**config.mk**
```make
export PLATFORM = asap7
export DESIGN_NAME = serial_word_capture
export DESIGN_NICKNAME = d
export VERILOG_FILES = /design/src/rtl/serial_cap_pkg.sv /design/src/rtl/serial_word_capture_buffer.sv /design/src/rtl/serial_word_capture.sv
export SDC_FILE = /design/constraint.sdc
export NUM_CORES = 1
export LEC_CHECK = 0
export ABC_CLOCK_PERIOD_IN_PS = 240
export BUFFER_PORTS_ARGS = -buffer_cell BUFx2_ASAP7_75t_R
export CELL_PAD_IN_SITES_DETAIL_PLACEMENT = 1
export CELL_PAD_IN_SITES_GLOBAL_PLACEMENT = 1
export CORE_MARGIN = 1.5
export CORE_UTILIZATION = 28
export CORNER = BC
export DETAILED_ROUTE_END_ITERATION = 8
export GPL_ROUTABILITY_DRIVEN = 0
export PLACE_DENSITY = 0.51
export SETUP_SLACK_MARGIN = 2.0
export SYNTH_ARGS = -nofsm -noshare
export SYNTH_HDL_FRONTEND = slang
export SYNTH_HIERARCHICAL = 1
export SYNTH_MINIMUM_KEEP_SIZE = 0
export SYNTH_SLANG_ARGS = --single-unit
```
**constraint.sdc**
```tcl
# times in ps, capacitances in fF
create_clock -name CLK -period 240 [get_ports CLK]
set_input_delay 12 -clock CLK [delete_from_list [all_inputs] [get_ports CLK]]
set_output_delay 12 -clock CLK [all_outputs]
set_load 0.5 [all_outputs]
```
**src/rtl/serial_cap_pkg.sv**
```systemverilog
// Shared types and constants for the serial word capture front end.
package serial_cap_pkg;

  typedef enum logic [1:0] {
    IDLE   = 2'd0,
    SHIFT  = 2'd1,
    PARITY = 2'd2
  } state_t;

  localparam int   DEFAULT_WIDTH = 8;
  localparam logic START_LVL     = 1'b1;

endpackage

```
**src/rtl/serial_word_capture_buffer.sv**
```systemverilog
// Single-entry valid/ready output register; a word completing while the entry
// is occupied and not being drained is dropped and flagged as an overrun.
module word_out_buffer #(
  parameter int WIDTH = 8
) (
  input  logic             clk,
  input  logic             rst_n,
  input  logic             load_i,
  input  logic [WIDTH-1:0] word_i,
  input  logic             ready_i,
  input  logic             clr_ovr_i,
  output logic [WIDTH-1:0] word_o,
  output logic             valid_o,
  output logic             overrun_o
);

  logic [WIDTH-1:0] word_q, word_d;
  logic             valid_q, valid_d;
  logic             ovr_q, ovr_d;
  logic             free;

  always_comb begin
    free    = !valid_q || ready_i;
    word_d  = word_q;
    valid_d = valid_q;
    ovr_d   = ovr_q;
    if (clr_ovr_i) ovr_d = 1'b0;
    // A set on the same edge as a clear wins, so no drop goes unreported.
    if (load_i && free) begin
      word_d  = word_i;
      valid_d = 1'b1;
    end else begin
      if (valid_q && ready_i) valid_d = 1'b0;
      if (load_i)             ovr_d   = 1'b1;
    end
  end

  always_ff @(posedge clk or negedge rst_n) begin
    if (!rst_n) begin
      word_q  <= '0;
      valid_q <= 1'b0;
      ovr_q   <= 1'b0;
    end else begin
      word_q  <= word_d;
      valid_q <= valid_d;
      ovr_q   <= ovr_d;
    end
  end

  assign word_o    = word_q;
  assign valid_o   = valid_q;
  assign overrun_o = ovr_q;

endmodule

```
**src/rtl/serial_word_capture.sv**
```systemverilog
// Start-bit framed serial-to-parallel capture with a valid/ready output buffer.
// Optional even-parity bit after the data is enabled by SERIAL_WORD_CAPTURE_PARITY_EN.
module serial_word_capture
  import serial_cap_pkg::*;
#(
  parameter int WIDTH     = DEFAULT_WIDTH,
  parameter bit MSB_FIRST = 1'b1
) (
  input  logic             CLK,
  input  logic             RST_N,
  input  logic             EN,
  input  logic             D_IN,
  output logic [WIDTH-1:0] WORD_OUT,
  output logic             WORD_VALID,
  input  logic             WORD_READY,
  output logic             BUSY,
  output logic             OVERRUN,
  input  logic             CLR_OVR,
  output logic             PARITY_ERR
);

  localparam int               CNT_W    = (WIDTH > 1) ? $clog2(WIDTH) : 1;
  localparam logic [CNT_W-1:0] LAST_CNT = CNT_W'(WIDTH - 1);

  state_t           state_q, state_d;
  logic [CNT_W-1:0] cnt_q, cnt_d;
  logic [WIDTH-1:0] shift_q, shift_d;
  logic [WIDTH-1:0] shift_in;
  logic [WIDTH-1:0] load_word;
  logic             load;
`ifdef SERIAL_WORD_CAPTURE_PARITY_EN
  logic             perr_q, perr_d;
`endif

  // Shift register contents including the bit being sampled on this edge.
  assign shift_in = MSB_FIRST ? {shift_q[WIDTH-2:0], D_IN} : {D_IN, shift_q[WIDTH-1:1]};

  always_comb begin
    state_d   = state_q;
    cnt_d     = cnt_q;
    shift_d   = shift_q;
    load      = 1'b0;
    load_word = shift_in;
`ifdef SERIAL_WORD_CAPTURE_PARITY_EN
    perr_d    = 1'b0;
`endif
    if (EN) begin
      case (state_q)
        IDLE: begin
          if (D_IN == START_LVL) begin
            state_d = SHIFT;
            cnt_d   = '0;
          end
        end
        SHIFT: begin
          shift_d = shift_in;
          if (cnt_q == LAST_CNT) begin
            cnt_d = '0;
`ifdef SERIAL_WORD_CAPTURE_PARITY_EN
            state_d = PARITY;
`else
            state_d = IDLE;
            load    = 1'b1;
`endif
          end else begin
            cnt_d = cnt_q + 1'b1;
          end
        end
`ifdef SERIAL_WORD_CAPTURE_PARITY_EN
        PARITY: begin
          state_d   = IDLE;
          load_word = shift_q;
          if ((^shift_q ^ D_IN) == 1'b0) load   = 1'b1;
          else                           perr_d = 1'b1;
        end
`endif
        default: state_d = IDLE;
      endcase
    end
  end

  always_ff @(posedge CLK or negedge RST_N) begin
    if (!RST_N) begin
      state_q <= IDLE;
      cnt_q   <= '0;
      shift_q <= '0;
    end else begin
      state_q <= state_d;
      cnt_q   <= cnt_d;
      shift_q <= shift_d;
    end
  end

`ifdef SERIAL_WORD_CAPTURE_PARITY_EN
  always_ff @(posedge CLK or negedge RST_N) begin
    if (!RST_N) perr_q <= 1'b0;
    else        perr_q <= perr_d;
  end
  assign PARITY_ERR = perr_q;
`else
  assign PARITY_ERR = 1'b0;
`endif

  assign BUSY = (state_q != IDLE);

  word_out_buffer #(.WIDTH(WIDTH)) u_buf (
    .clk      (CLK),
    .rst_n    (RST_N),
    .load_i   (load),
    .word_i   (load_word),
    .ready_i  (WORD_READY),
    .clr_ovr_i(CLR_OVR),
    .word_o   (WORD_OUT),
    .valid_o  (WORD_VALID),
    .overrun_o(OVERRUN)
  );

endmodule

```
==> run_results.csv, run 1 <==
group,metric,value,unit
synthesis,synth-seq-cells,21,
floorplanning,placement_rows,25,
synthesis,synth_seq_area_share,56.12,%
power_and_ir_drop,vdd_ir_drop_max,3701,uV
detailed_routing,num_vias,951,
floorplanning,dieWidth,10.12,um
power_and_ir_drop,power_density,30860,nW/um^2
setup_path,ff2ff_setup_slack,41,ps
setup_path,critPathArrivalTime,221,ps
timing,report.final.hold_viol_count,0,
clock_network,cts_made_buffers,3,
clock_network,cts.reportedPaths.clkPinSlew,27,ps
clock_network,cts_tree,"built",
timing,fin_worst_skew,3.014,ps
grt,global_route_wire_length_before_repair,422,um
timing,max_slew_violation_count,0,
timing,setup_repair_after_global_routing_missed_its_margin,"no",
timing,worst_slew_pin_tran,100.2,ps
floorplanning,design.die.area,102.4,um^2
worst_hold_path,hold_class,"primary input to flip-flop",
power_and_ir_drop,power.static_leakage,8.158,nW
synthesis,dominant_combinational_cell_family_by_area_after_synthesis,"compound AO/OA/AOI/OAI gates",
setup_path,cells_traversed_along_the_worst_timing_path,"OR4x1 > NOR2x1 > OAI21x1 > NAND2x1 > OA21x2",
synthesis,synth_area,14.19,um^2
detailed_routing,total_routed_wirelength,258,um
clock_network,clock_insertion_delay_at_the_later_pin_of_the_skew_report,35,ps
worst_hold_path,hold_path.startpoint,"EN",
run,cap_viol_max_count,0,
synthesis,synth_adder_area_share,0,%
clock_network,cts_repair_resize_count,0,
floorplanning,floorplan.initialDensity,29.71,%
setup_path,worst_path_largest_cell_delay,57,ps
timing,setup-tns-final,0,ps
clock_network,cts_root_buf,"BUFx2",
setup_path,crit-reg2reg-launch,"cnt_q[1]",
setup_path,timing.setup.critical_path_class,"flip-flop to flip-flop",
detailed_routing,drt-vias-per-instance,4.953,
grt,track_usage,3.227,%
layout,layout-drive-gt1-share,35.21,%
layout,diodes,0,
grt,globalRoute.totalOverflow,0,
synthesis,yosysUniqueCellTypes,21,
setup_path,r2r.worst_path.cells,5,
setup_path,worst-path-max-fanout,16,
floorplanning,fp.coreArea,47.75,um^2
setup_path,worst_setup_path_start_kind,"flip-flop",
setup_path,timing.rr.end,"u_buf/word_o[6]",
worst_hold_path,worst_hold_path_ep,"cnt_q[1]",
detailed_routing,wire_per_inst,1.344,um
synthesis,syn_inst,99,
layout,nFillCells,310,
timing,slew_headroom,68.67,%
clock_network,htreeDepth,1,
synthesis,post_synthesis_share_of_cell_area_spent_on_xor_and_xnor_gates,0,%
detailed_routing,drt_iter0_markers,30,
clock_network,clock-sinks,21,
timing,setup_viol_count_final,0,
setup_path,critical_path.n_buffers_inverters,0,
setup_path,cp-end-kind,"flip-flop",
synthesis,area_fraction_in_compound_gates_after_synthesis,18.50,%
layout,finish.net_count,149,
synthesis,synth-simple-area-share,15.01,%
floorplanning,boundaryPins,18,
grt,grt_pass1_vias,944,
timing,min_period,198.7,ps
setup_path,critPathRequiredTime,262,ps
timing,post-route-period-util,82.78,%
floorplanning,die_h,10.12,um
layout,area_growth,28.06,%
timing,max_freq,5034,MHz
detailed_routing,first_pass_iters,2,
setup_path,cp_slowest_cell,"DFFASRHQNx1",
setup_path,path_delay_family,"simple AND/OR/NAND/NOR gates",
detailed_routing,antenna_left,0,
placed_design,port_bufs,16,
worst_hold_path,min_path_cells,3,
power_and_ir_drop,total_power,560.5,uW
grt,pin_count_of_the_biggest_net_entering_global_routing,22,
timing,fin_worst_hold_slack,1.798,ps
placed_design,post-dp-hpwl,192.6,um
synthesis,postSynthAreaPerCell,0.1433,um^2
status,result_of_the_run,"completed",
clock_network,clock_tree_buf_depth,2,
detailed_routing,drc_errors,0,
synthesis,yosysWarnings,33,
[how the worst max path moves through the flow]
stage | to | slack, ps | from | depth (start not counted)
2_1_floorplan | u_buf/word_o[5] | 59 | cnt_q[1] | 6
3_3_place_gp | u_buf/word_o[5] | 50 | cnt_q[1] | 5
3_5_place_dp | u_buf/word_o[5] | 49 | cnt_q[1] | 5
4_1_cts | u_buf/word_o[5] | 43 | cnt_q[1] | 5
5_1_grt | u_buf/word_o[5] | 32 | cnt_q[1] | 5
6_report | u_buf/word_o[6] | 41 | cnt_q[1] | 5
[state kept, by name, indices dropped and copies added, names as in the netlist]
signal and cells:
u_buf/valid_o 1, u_buf/overrun_o 1, cnt_q 3, state_q 1, shift_q 7, u_buf/word_o 8
[where the power goes]
part           leakage (nW)  internal, mW  switching, mW  total (mW)
clock network         0.174        0.0224         0.0408      0.0631
logic                  5.41         0.130          0.107       0.237
registers              2.57         0.220         0.0403       0.261
total                  8.16         0.373          0.188       0.561
[cell usage after synthesis]
| master | n | share of area (%) |
|---|---|---|
| AND3x1 | 1 | 0.62 |
| OA21x2 | 18 | 13 |
| AND2x2 | 1 | 0.62 |
| INVx2 | 1 | 0.41 |
| TIELOx1 | 1 | 0.31 |
| NOR2x1 | 2 | 1.2 |
| OR2x2 | 1 | 0.62 |
| AO21x2 | 1 | 0.72 |
| AO22x1 | 1 | 0.92 |
| OR4x1 | 2 | 1.4 |
| OAI22x1 | 1 | 1.0 |
| BUFx6f | 1 | 1.0 |
| NAND2x1 | 9 | 5.5 |
| INVx1 | 21 | 6.5 |
| OAI21x1 | 2 | 1.6 |
| INVx3 | 1 | 0.51 |
| OR3x1 | 8 | 4.9 |
| TIEHIx1 | 2 | 0.62 |
| DFFASRHQNx1 | 21 | 56 |
| AO21x1 | 2 | 1.2 |
| BUFx2 | 2 | 1.0 |
[layer usage]
layer	vias to the layer above	track usage, %	routed length [um]
M2	530	7.158	110
M6	0	0	0
M5	0	1.251	13
M7	-	0	0
M3	35	6.408	123
M1	371	-	-
M4	15	0.8461	12
[through the flow]
stage	util (%)	setup WS, ps	instance area (um^2)	std cells
after CTS	38.05	43.11	18.17	192
final	38.05	41.34	18.17	192
after global routing	38.05	32.37	18.17	192
after detailed placement	36.52	48.57	17.44	182
after floorplan	-	58.58	15.02	118
after global placement	36.52	49.92	17.44	182
[what timing repair did]
item | 4_1_cts | 5_1_grt
hold endpoints to repair | 24 | 0
setup buffers | 0 | 0
hold buffers | 6 | 0
setup endpoints to repair | 0 | 0
[cells by family after synthesis]
group                  count (synthesis)
buffers and inverters                 26
other                                  3
and+or+nand+nor                       24
AOI/OAI and AO/OA                     25
DFF                                   21
[final cells by class]
cell class	instances	area [um^2]	area share (%)
clock buffers	4	0.2916	1.605
inverters	23	1.050	5.778
multi-input cells	49	4.753	26.16
flip-flops and latches	21	7.961	43.82
well taps	50	1.458	8.026
tie cells	22	0.9623	5.297
repair buffers	23	1.691	9.310
[worst min-delay path, stage by stage]
cell and delay [ps]:
BUFx2 14, OA21x2 18, OAI22x1 7
[cell usage in the layout (no fill, tap or decap), types with 2 or more instances in the layout]
master,Yosys,layout
NOR2x1,2,2
BUFx2,2,26
OA21x2,18,18
TIEHIx1,2,21
NAND2x1,9,9
AO21x1,2,2
OAI21x1,2,2
OR3x1,8,8
INVx1,21,21
DFFASRHQNx1,21,21
OR4x1,2,2
Note: power is estimated with default switching activity, not from simulation.
==> run 2: changes to the inputs <==
- ABC_CLOCK_PERIOD_IN_PS: 240 -> 165
- PLACE_DENSITY: 0.51 -> 0.53
- clock period: 240 -> 165 ps (I/O delays scaled with it)
==> run_results.csv, run 2 (synthesized netlist as in run 1, its figures left out) <==
group,metric,value,unit
clock_network,cts_repair_resize_count,0,
detailed_routing,first_pass_iters,2,
power_and_ir_drop,power.static_leakage,9.274,nW
layout,finish.net_count,160,
timing,fin_worst_skew,2.965,ps
detailed_routing,total_routed_wirelength,273,um
clock_network,clock_tree_buf_depth,2,
detailed_routing,dr_wl_m4,13,um
detailed_routing,num_vias,1018,
timing,post-route-period-util,99.63,%
clock_network,cts_made_buffers,3,
clock_network,cts.reportedPaths.clkPinSlew,26,ps
timing,setup_viol_count_final,0,
detailed_routing,drc_errors,0,
floorplanning,die_h,10.12,um
detailed_routing,drt_iter0_markers,6,
power_and_ir_drop,power_density,44500,nW/um^2
timing,worst_slew_pin_tran,69.80,ps
setup_path,timing.setup.critical_path_class,"flip-flop to flip-flop",
floorplanning,placement_rows,25,
layout,area_growth,35.05,%
setup_path,worst-path-max-fanout,14,
layout,stdcell_count,203,
setup_path,critPathArrivalTime,189,ps
detailed_routing,antenna_left,0,
grt,grt_pass1_vias,1003,
clock_network,cts_tree,"built",
detailed_routing,routed_length_on_m2,109,um
setup_path,cp_slowest_cell,"DFFASRHQNx1",
setup_path,cells_traversed_along_the_worst_timing_path,"OR4x1 > NOR2x1 > OAI21x1 > BUFx6f > NAND2x1 > OA21x2",
run,cap_viol_max_count,0,
grt,track_usage,3.496,%
setup_path,critPathRequiredTime,189,ps
grt,globalRoute.totalOverflow,0,
detailed_routing,wl_m3,136,um
layout,nFillCells,315,
status,result_of_the_run,"completed",
timing,max_slew_violation_count,0,
layout,largest_register_ff_count,8,
layout,layout-drive-gt1-share,39.87,%
clock_network,clock_insertion_delay_at_the_later_pin_of_the_skew_report,34,ps
clock_network,clock-sinks,21,
timing,report.final.hold_viol_count,0,
detailed_routing,drt-vias-per-instance,5.015,
placed_design,port_bufs,16,
clock_network,htreeDepth,1,
layout,postLayoutCoreUtil,40.12,%
setup_path,cp-end-kind,"flip-flop",
grt,global_route_wire_length_before_repair,450,um
layout,final_cell_mix,"BUFx2 (28), INVx1 (21), DFFASRHQNx1 (21), TIEHIx1 (21), OA21x2 (18)",
placed_design,post-dp-hpwl,205.6,um
timing,slew_headroom,78.19,%
timing,min_period,164.4,ps
power_and_ir_drop,vdd_ir_drop_max,5176,uV
setup_path,worst_setup_path_start_kind,"flip-flop",
setup_path,worst_path_largest_cell_delay,47,ps
clock_network,cts_root_buf,"BUFx2",
worst_hold_path,hold_class,"primary input to asynchronous set/reset pin",
detailed_routing,wire_per_inst,1.345,um
floorplanning,fp.coreArea,47.75,um^2
layout,diodes,0,
timing,max_freq,6083,MHz
floorplanning,boundaryPins,18,
layout,layout.cells.most_common,"BUFx2",
placed_design,placed_cells,188,
grt,pin_count_of_the_biggest_net_entering_global_routing,22,
floorplanning,floorplan.initialDensity,29.71,%
floorplanning,design.die.area,102.4,um^2
timing,setup_repair_after_global_routing_missed_its_margin,"yes",
floorplanning,dieWidth,10.12,um
==> run 2: cell types whose count changed in the layout (fill, tap and decap cells not counted) <==
cell,previous run,this run
BUFx3,1,9
BUFx2,26,28
BUFx6f,0,1
==> run 2: metal layers <==
metal	up-vias	part of all wire, %	track usage (%)
M7	-	0	0
M6	0	0	0
M5	0	5.1	1.793
M3	39	50	7.086
M2	570	40	6.978
M4	16	4.8	1.168
M1	393	-	-
==> run 2: path summary, 6_finish.rpt <==
kind,end,depth (start not counted),slack [ps],start
max,u_buf/word_o[6],6,0.6,cnt_q[2]
min,cnt_q[0],3,1,RST_N
max reg2reg,u_buf/word_o[6],6,0.6,cnt_q[2]
min reg2reg,u_buf/word_o[7],2,49,u_buf/word_o[7]
max in group asynchronous,u_buf/word_o[0],3,146,RST_N
min in group CLK,u_buf/word_o[0],3,2,D_IN
==> run 2: repair_timing <==
item	4_1_cts	5_1_grt
setup endpoints to repair	8	8
pin swaps	0	0
setup buffers	3	0
hold buffers	8	0
endpoints found under the hold margin	27	0
==> run 2: per-stage QoR <==
| stage | hold slack, ps | cell area (um^2) | setup TNS [ps] | setup slack [ps] | total power, mW |
|---|---|---|---|---|---|
| final | 1.153 | 19.16 | 0 | 0.6060 | 0.8525 |
| after detailed placement | 19.93 | 18.02 | 0 | 1.065 | 0.7655 |
| after floorplan | -8.654 | 15.02 | -32.60 | -16.30 | 0.6490 |
| after global placement | 19.76 | 18.02 | 0 | 2.782 | 0.7613 |
| after global routing | 1.145 | 19.16 | -22.59 | -3.606 | 0.8895 |
| after CTS | 0.5284 | 19.16 | 0 | 1.469 | 0.8630 |
==> run 2: cell type report <==
| class | count | area (um^2) | area share [%] |
|---|---|---|---|
| timing repair buffer | 34 | 2.683 | 14.00 |
| inverter | 23 | 1.050 | 5.479 |
| sequential | 21 | 7.961 | 41.55 |
| tie | 22 | 0.9623 | 5.023 |
| clock buffer | 4 | 0.2916 | 1.522 |
| tap | 50 | 1.458 | 7.610 |
| multi-input combinational | 49 | 4.753 | 24.81 |
==> run 2: critical path: cells and delay by family, from the launching register on <==
kind	cells	cell delay [ps]
AOI/OAI and AO/OA	2	28
buffers and inverters	1	18
DFF	1	47
and+or+nand+nor	3	56
==> run 2: report_power, final <==
| part | internal [mW] | total (mW) | switching, mW |
|---|---|---|---|
| registers | 0.321 | 0.371 | 0.0500 |
| clock network | 0.0325 | 0.0897 | 0.0572 |
| logic | 0.219 | 0.392 | 0.173 |
==> run 3: changes to the inputs <==
- CORE_ASPECT_RATIO: not set -> 1.5
- CORE_UTILIZATION: 28 -> 40
- PLACE_DENSITY: 0.53 -> 0.71
- SYNTH_HIERARCHICAL: 1 -> not set
- SYNTH_MINIMUM_KEEP_SIZE: 0 -> not set
==> run_results.csv, run 3 <==
group,metric,value,unit
clock_network,clock_tree_buf_depth,2,
timing,fin_worst_skew,2.750,ps
detailed_routing,antenna_left,0,
layout,finish.instance_area,18.65,um^2
clock_network,cts_made_buffers,3,
setup_path,critPathRequiredTime,196,ps
clock_network,cts_root_buf,"BUFx2",
synthesis,synth_area,14.36,um^2
detailed_routing,wl_m3,146,um
run,cap_viol_max_count,0,
detailed_routing,drc_errors,0,
placed_design,placed_cells,181,
synthesis,synth_async_sr_flop_share,100.0,%
power_and_ir_drop,vdd_ir_drop_max,11180,uV
layout,finish.net_count,147,
clock_network,cts.reportedPaths.clkPinSlew,26,ps
detailed_routing,routed_length_on_m2,92,um
setup_path,timing.rr.end,"u_buf.word_o[7]",
synthesis,post_synth_main_area_contributors,"DFFASRHQNx1 (55%), AOI21x1 (11%), OA21x2 (6.4%)",
grt,globalRoute.totalOverflow,0,
power_and_ir_drop,power.static_leakage,8.279,nW
grt,grt_pass1_vias,953,
synthesis,yosysUniqueCellTypes,19,
grt,global_route_wire_length_before_repair,450,um
layout,postLayoutCoreUtil,54.66,%
setup_path,cp-end-kind,"flip-flop",
synthesis,synth_most_common_cell,"DFFASRHQNx1",
clock_network,clock_insertion_delay_at_the_later_pin_of_the_skew_report,34,ps
detailed_routing,first_pass_iters,2,
synthesis,syn_inst,93,
detailed_routing,wire_per_inst,1.359,um
timing,max_slew_violation_count,0,
detailed_routing,drt_iter0_markers,19,
setup_path,r2r.worst_path.cells,4,
timing,setup_repair_after_global_routing_missed_its_margin,"no",
floorplanning,placement_rows,26,
floorplanning,floorplan.initialDensity,42.09,%
layout,largest_register_ff_count,8,
timing,setup-tns-final,0,ps
synthesis,postSynthAreaPerCell,0.1544,um^2
layout,layout-drive-gt1-share,32.14,%
placed_design,port_bufs,16,
clock_network,cts_tree,"built",
timing,slew_headroom,78.17,%
setup_path,ff2ff_setup_slack,11,ps
setup_path,worst-path-max-fanout,12,
detailed_routing,dr_wl_m4,14,um
layout,layout.cells.most_common,"BUFx2",
setup_path,timing.setup.critical_path_class,"flip-flop to flip-flop",
synthesis,synth_seq_area_share,55.43,%
worst_hold_path,hold_class,"primary input to asynchronous set/reset pin",
clock_network,clock-sinks,21,
timing,min_period,154.5,ps
placed_design,post-dp-hpwl,214.9,um
synthesis,synth_area_leader_cell,"DFFASRHQNx1",
timing,max_freq,6473,MHz
status,result_of_the_run,"completed",
timing,post-route-period-util,93.62,%
layout,area_growth,29.85,%
setup_path,worst_setup_path_start_kind,"flip-flop",
synthesis,synth_common_cells,"DFFASRHQNx1 (21), INVx1 (15), AOI21x1 (13)",
setup_path,crit-reg2reg-launch,"state_q[0]",
layout,nFillCells,255,
layout,diodes,0,
placed_design,dp_slack,12.98,ps
floorplanning,design.die.area,81.59,um^2
floorplanning,dieWidth,7.892,um
synthesis,synth-seq-cells,21,
placed_design,place_area,17.85,um^2
synthesis,yosysWarnings,1,
clock_network,htreeDepth,1,
timing,fin_ws,10.52,ps
floorplanning,die_h,10.34,um
setup_path,critPathArrivalTime,185,ps
detailed_routing,drt-vias-per-instance,4.953,
power_and_ir_drop,power_density,41530,nW/um^2
timing,setup_viol_count_final,0,
timing,worst_slew_pin_tran,69.87,ps
floorplanning,fp.coreArea,34.12,um^2
synthesis,synthDominantCellAreaShare,55.43,%
layout,final_cell_mix,"BUFx2 (27), DFFASRHQNx1 (21), TIEHIx1 (21)",
floorplanning,boundaryPins,18,
timing,report.final.hold_viol_count,0,
synthesis,ys.flop_type,"DFFASRHQNx1",
layout,stdcell_count,192,
grt,track_usage,4.289,%
grt,pin_count_of_the_biggest_net_entering_global_routing,22,
detailed_routing,num_vias,951,
detailed_routing,total_routed_wirelength,261,um
[run 3: metal layers]
metal  share of wire [%]  track usage (%)
M2                    35            8.294
M3                    56            9.753
M4                   5.4            1.208
M5                   3.1            1.238
M6                     0                0
M7                     0                0
[run 3: worst max path at each step]
stage                     startpoint               to  slack, ps  depth (start not counted)
after floorplan             cnt_q[1]  u_buf.word_o[1]          7                          4
after detailed placement  state_q[0]  u_buf.word_o[5]         13                          4
final                     state_q[0]  u_buf.word_o[7]         11                          4
after global routing      state_q[0]  u_buf.word_o[4]          5                          4
after global placement    state_q[0]  u_buf.word_o[6]         17                          4
after CTS                 state_q[0]  u_buf.word_o[5]         10                          4
[run 3: critical path: stages, from the launching register on]
cell and delay (ps):
DFFASRHQNx1 52, OR5x2 55, NOR2x2 12, BUFx3 21, AOI21x1 9
[run 3: power breakdown]
| group | total (mW) | leakage, nW | switching, mW | internal (mW) |
|---|---|---|---|---|
| registers | 0.367 | 2.56 | 0.0644 | 0.303 |
| clock network | 0.0895 | 0.174 | 0.0570 | 0.0325 |
| logic | 0.318 | 5.55 | 0.158 | 0.160 |
| total | 0.775 | 8.28 | 0.279 | 0.496 |
[run 3: area by class of cell]
cell class / instances / area [um^2] / area share [%]
flip-flops and latches: 21 / 7.961 / 42.69
clock buffers: 4 / 0.2916 / 1.564
multi-input cells: 50 / 5.147 / 27.60
repair buffers: 28 / 2.114 / 11.34
well taps: 52 / 1.516 / 8.131
tie cells: 22 / 0.9623 / 5.160
inverters: 15 / 0.6561 / 3.518
[run 3: cell families (layout without fill, tap and decap cells)]
logic type,count (synthesis),in the layout,share of synthesized area [%]
AOI/OAI and AO/OA,31,31,23.45
and+or+nand+nor,19,19,12.39
DFF,21,21,55.43
buffers and inverters,20,47,8.122
other,2,22,0.6091
[run 3: timing repair]
item                                   CTS  global route
setup endpoints to repair                0             0
gates resized for setup                  0             0
setup buffers                            0             0
endpoints found under the hold margin   26             0
hold buffers                             7             0
[run 3: per-stage QoR]
stage / power, mW / hold slack (ps)
after floorplan: 0.6109 / -8.654
after global placement: 0.6854 / 15.08
after detailed placement: 0.6936 / 14.95
after CTS: 0.7828 / 2.534
after global routing: 0.8079 / 0.6231
final: 0.7745 / 0.2539
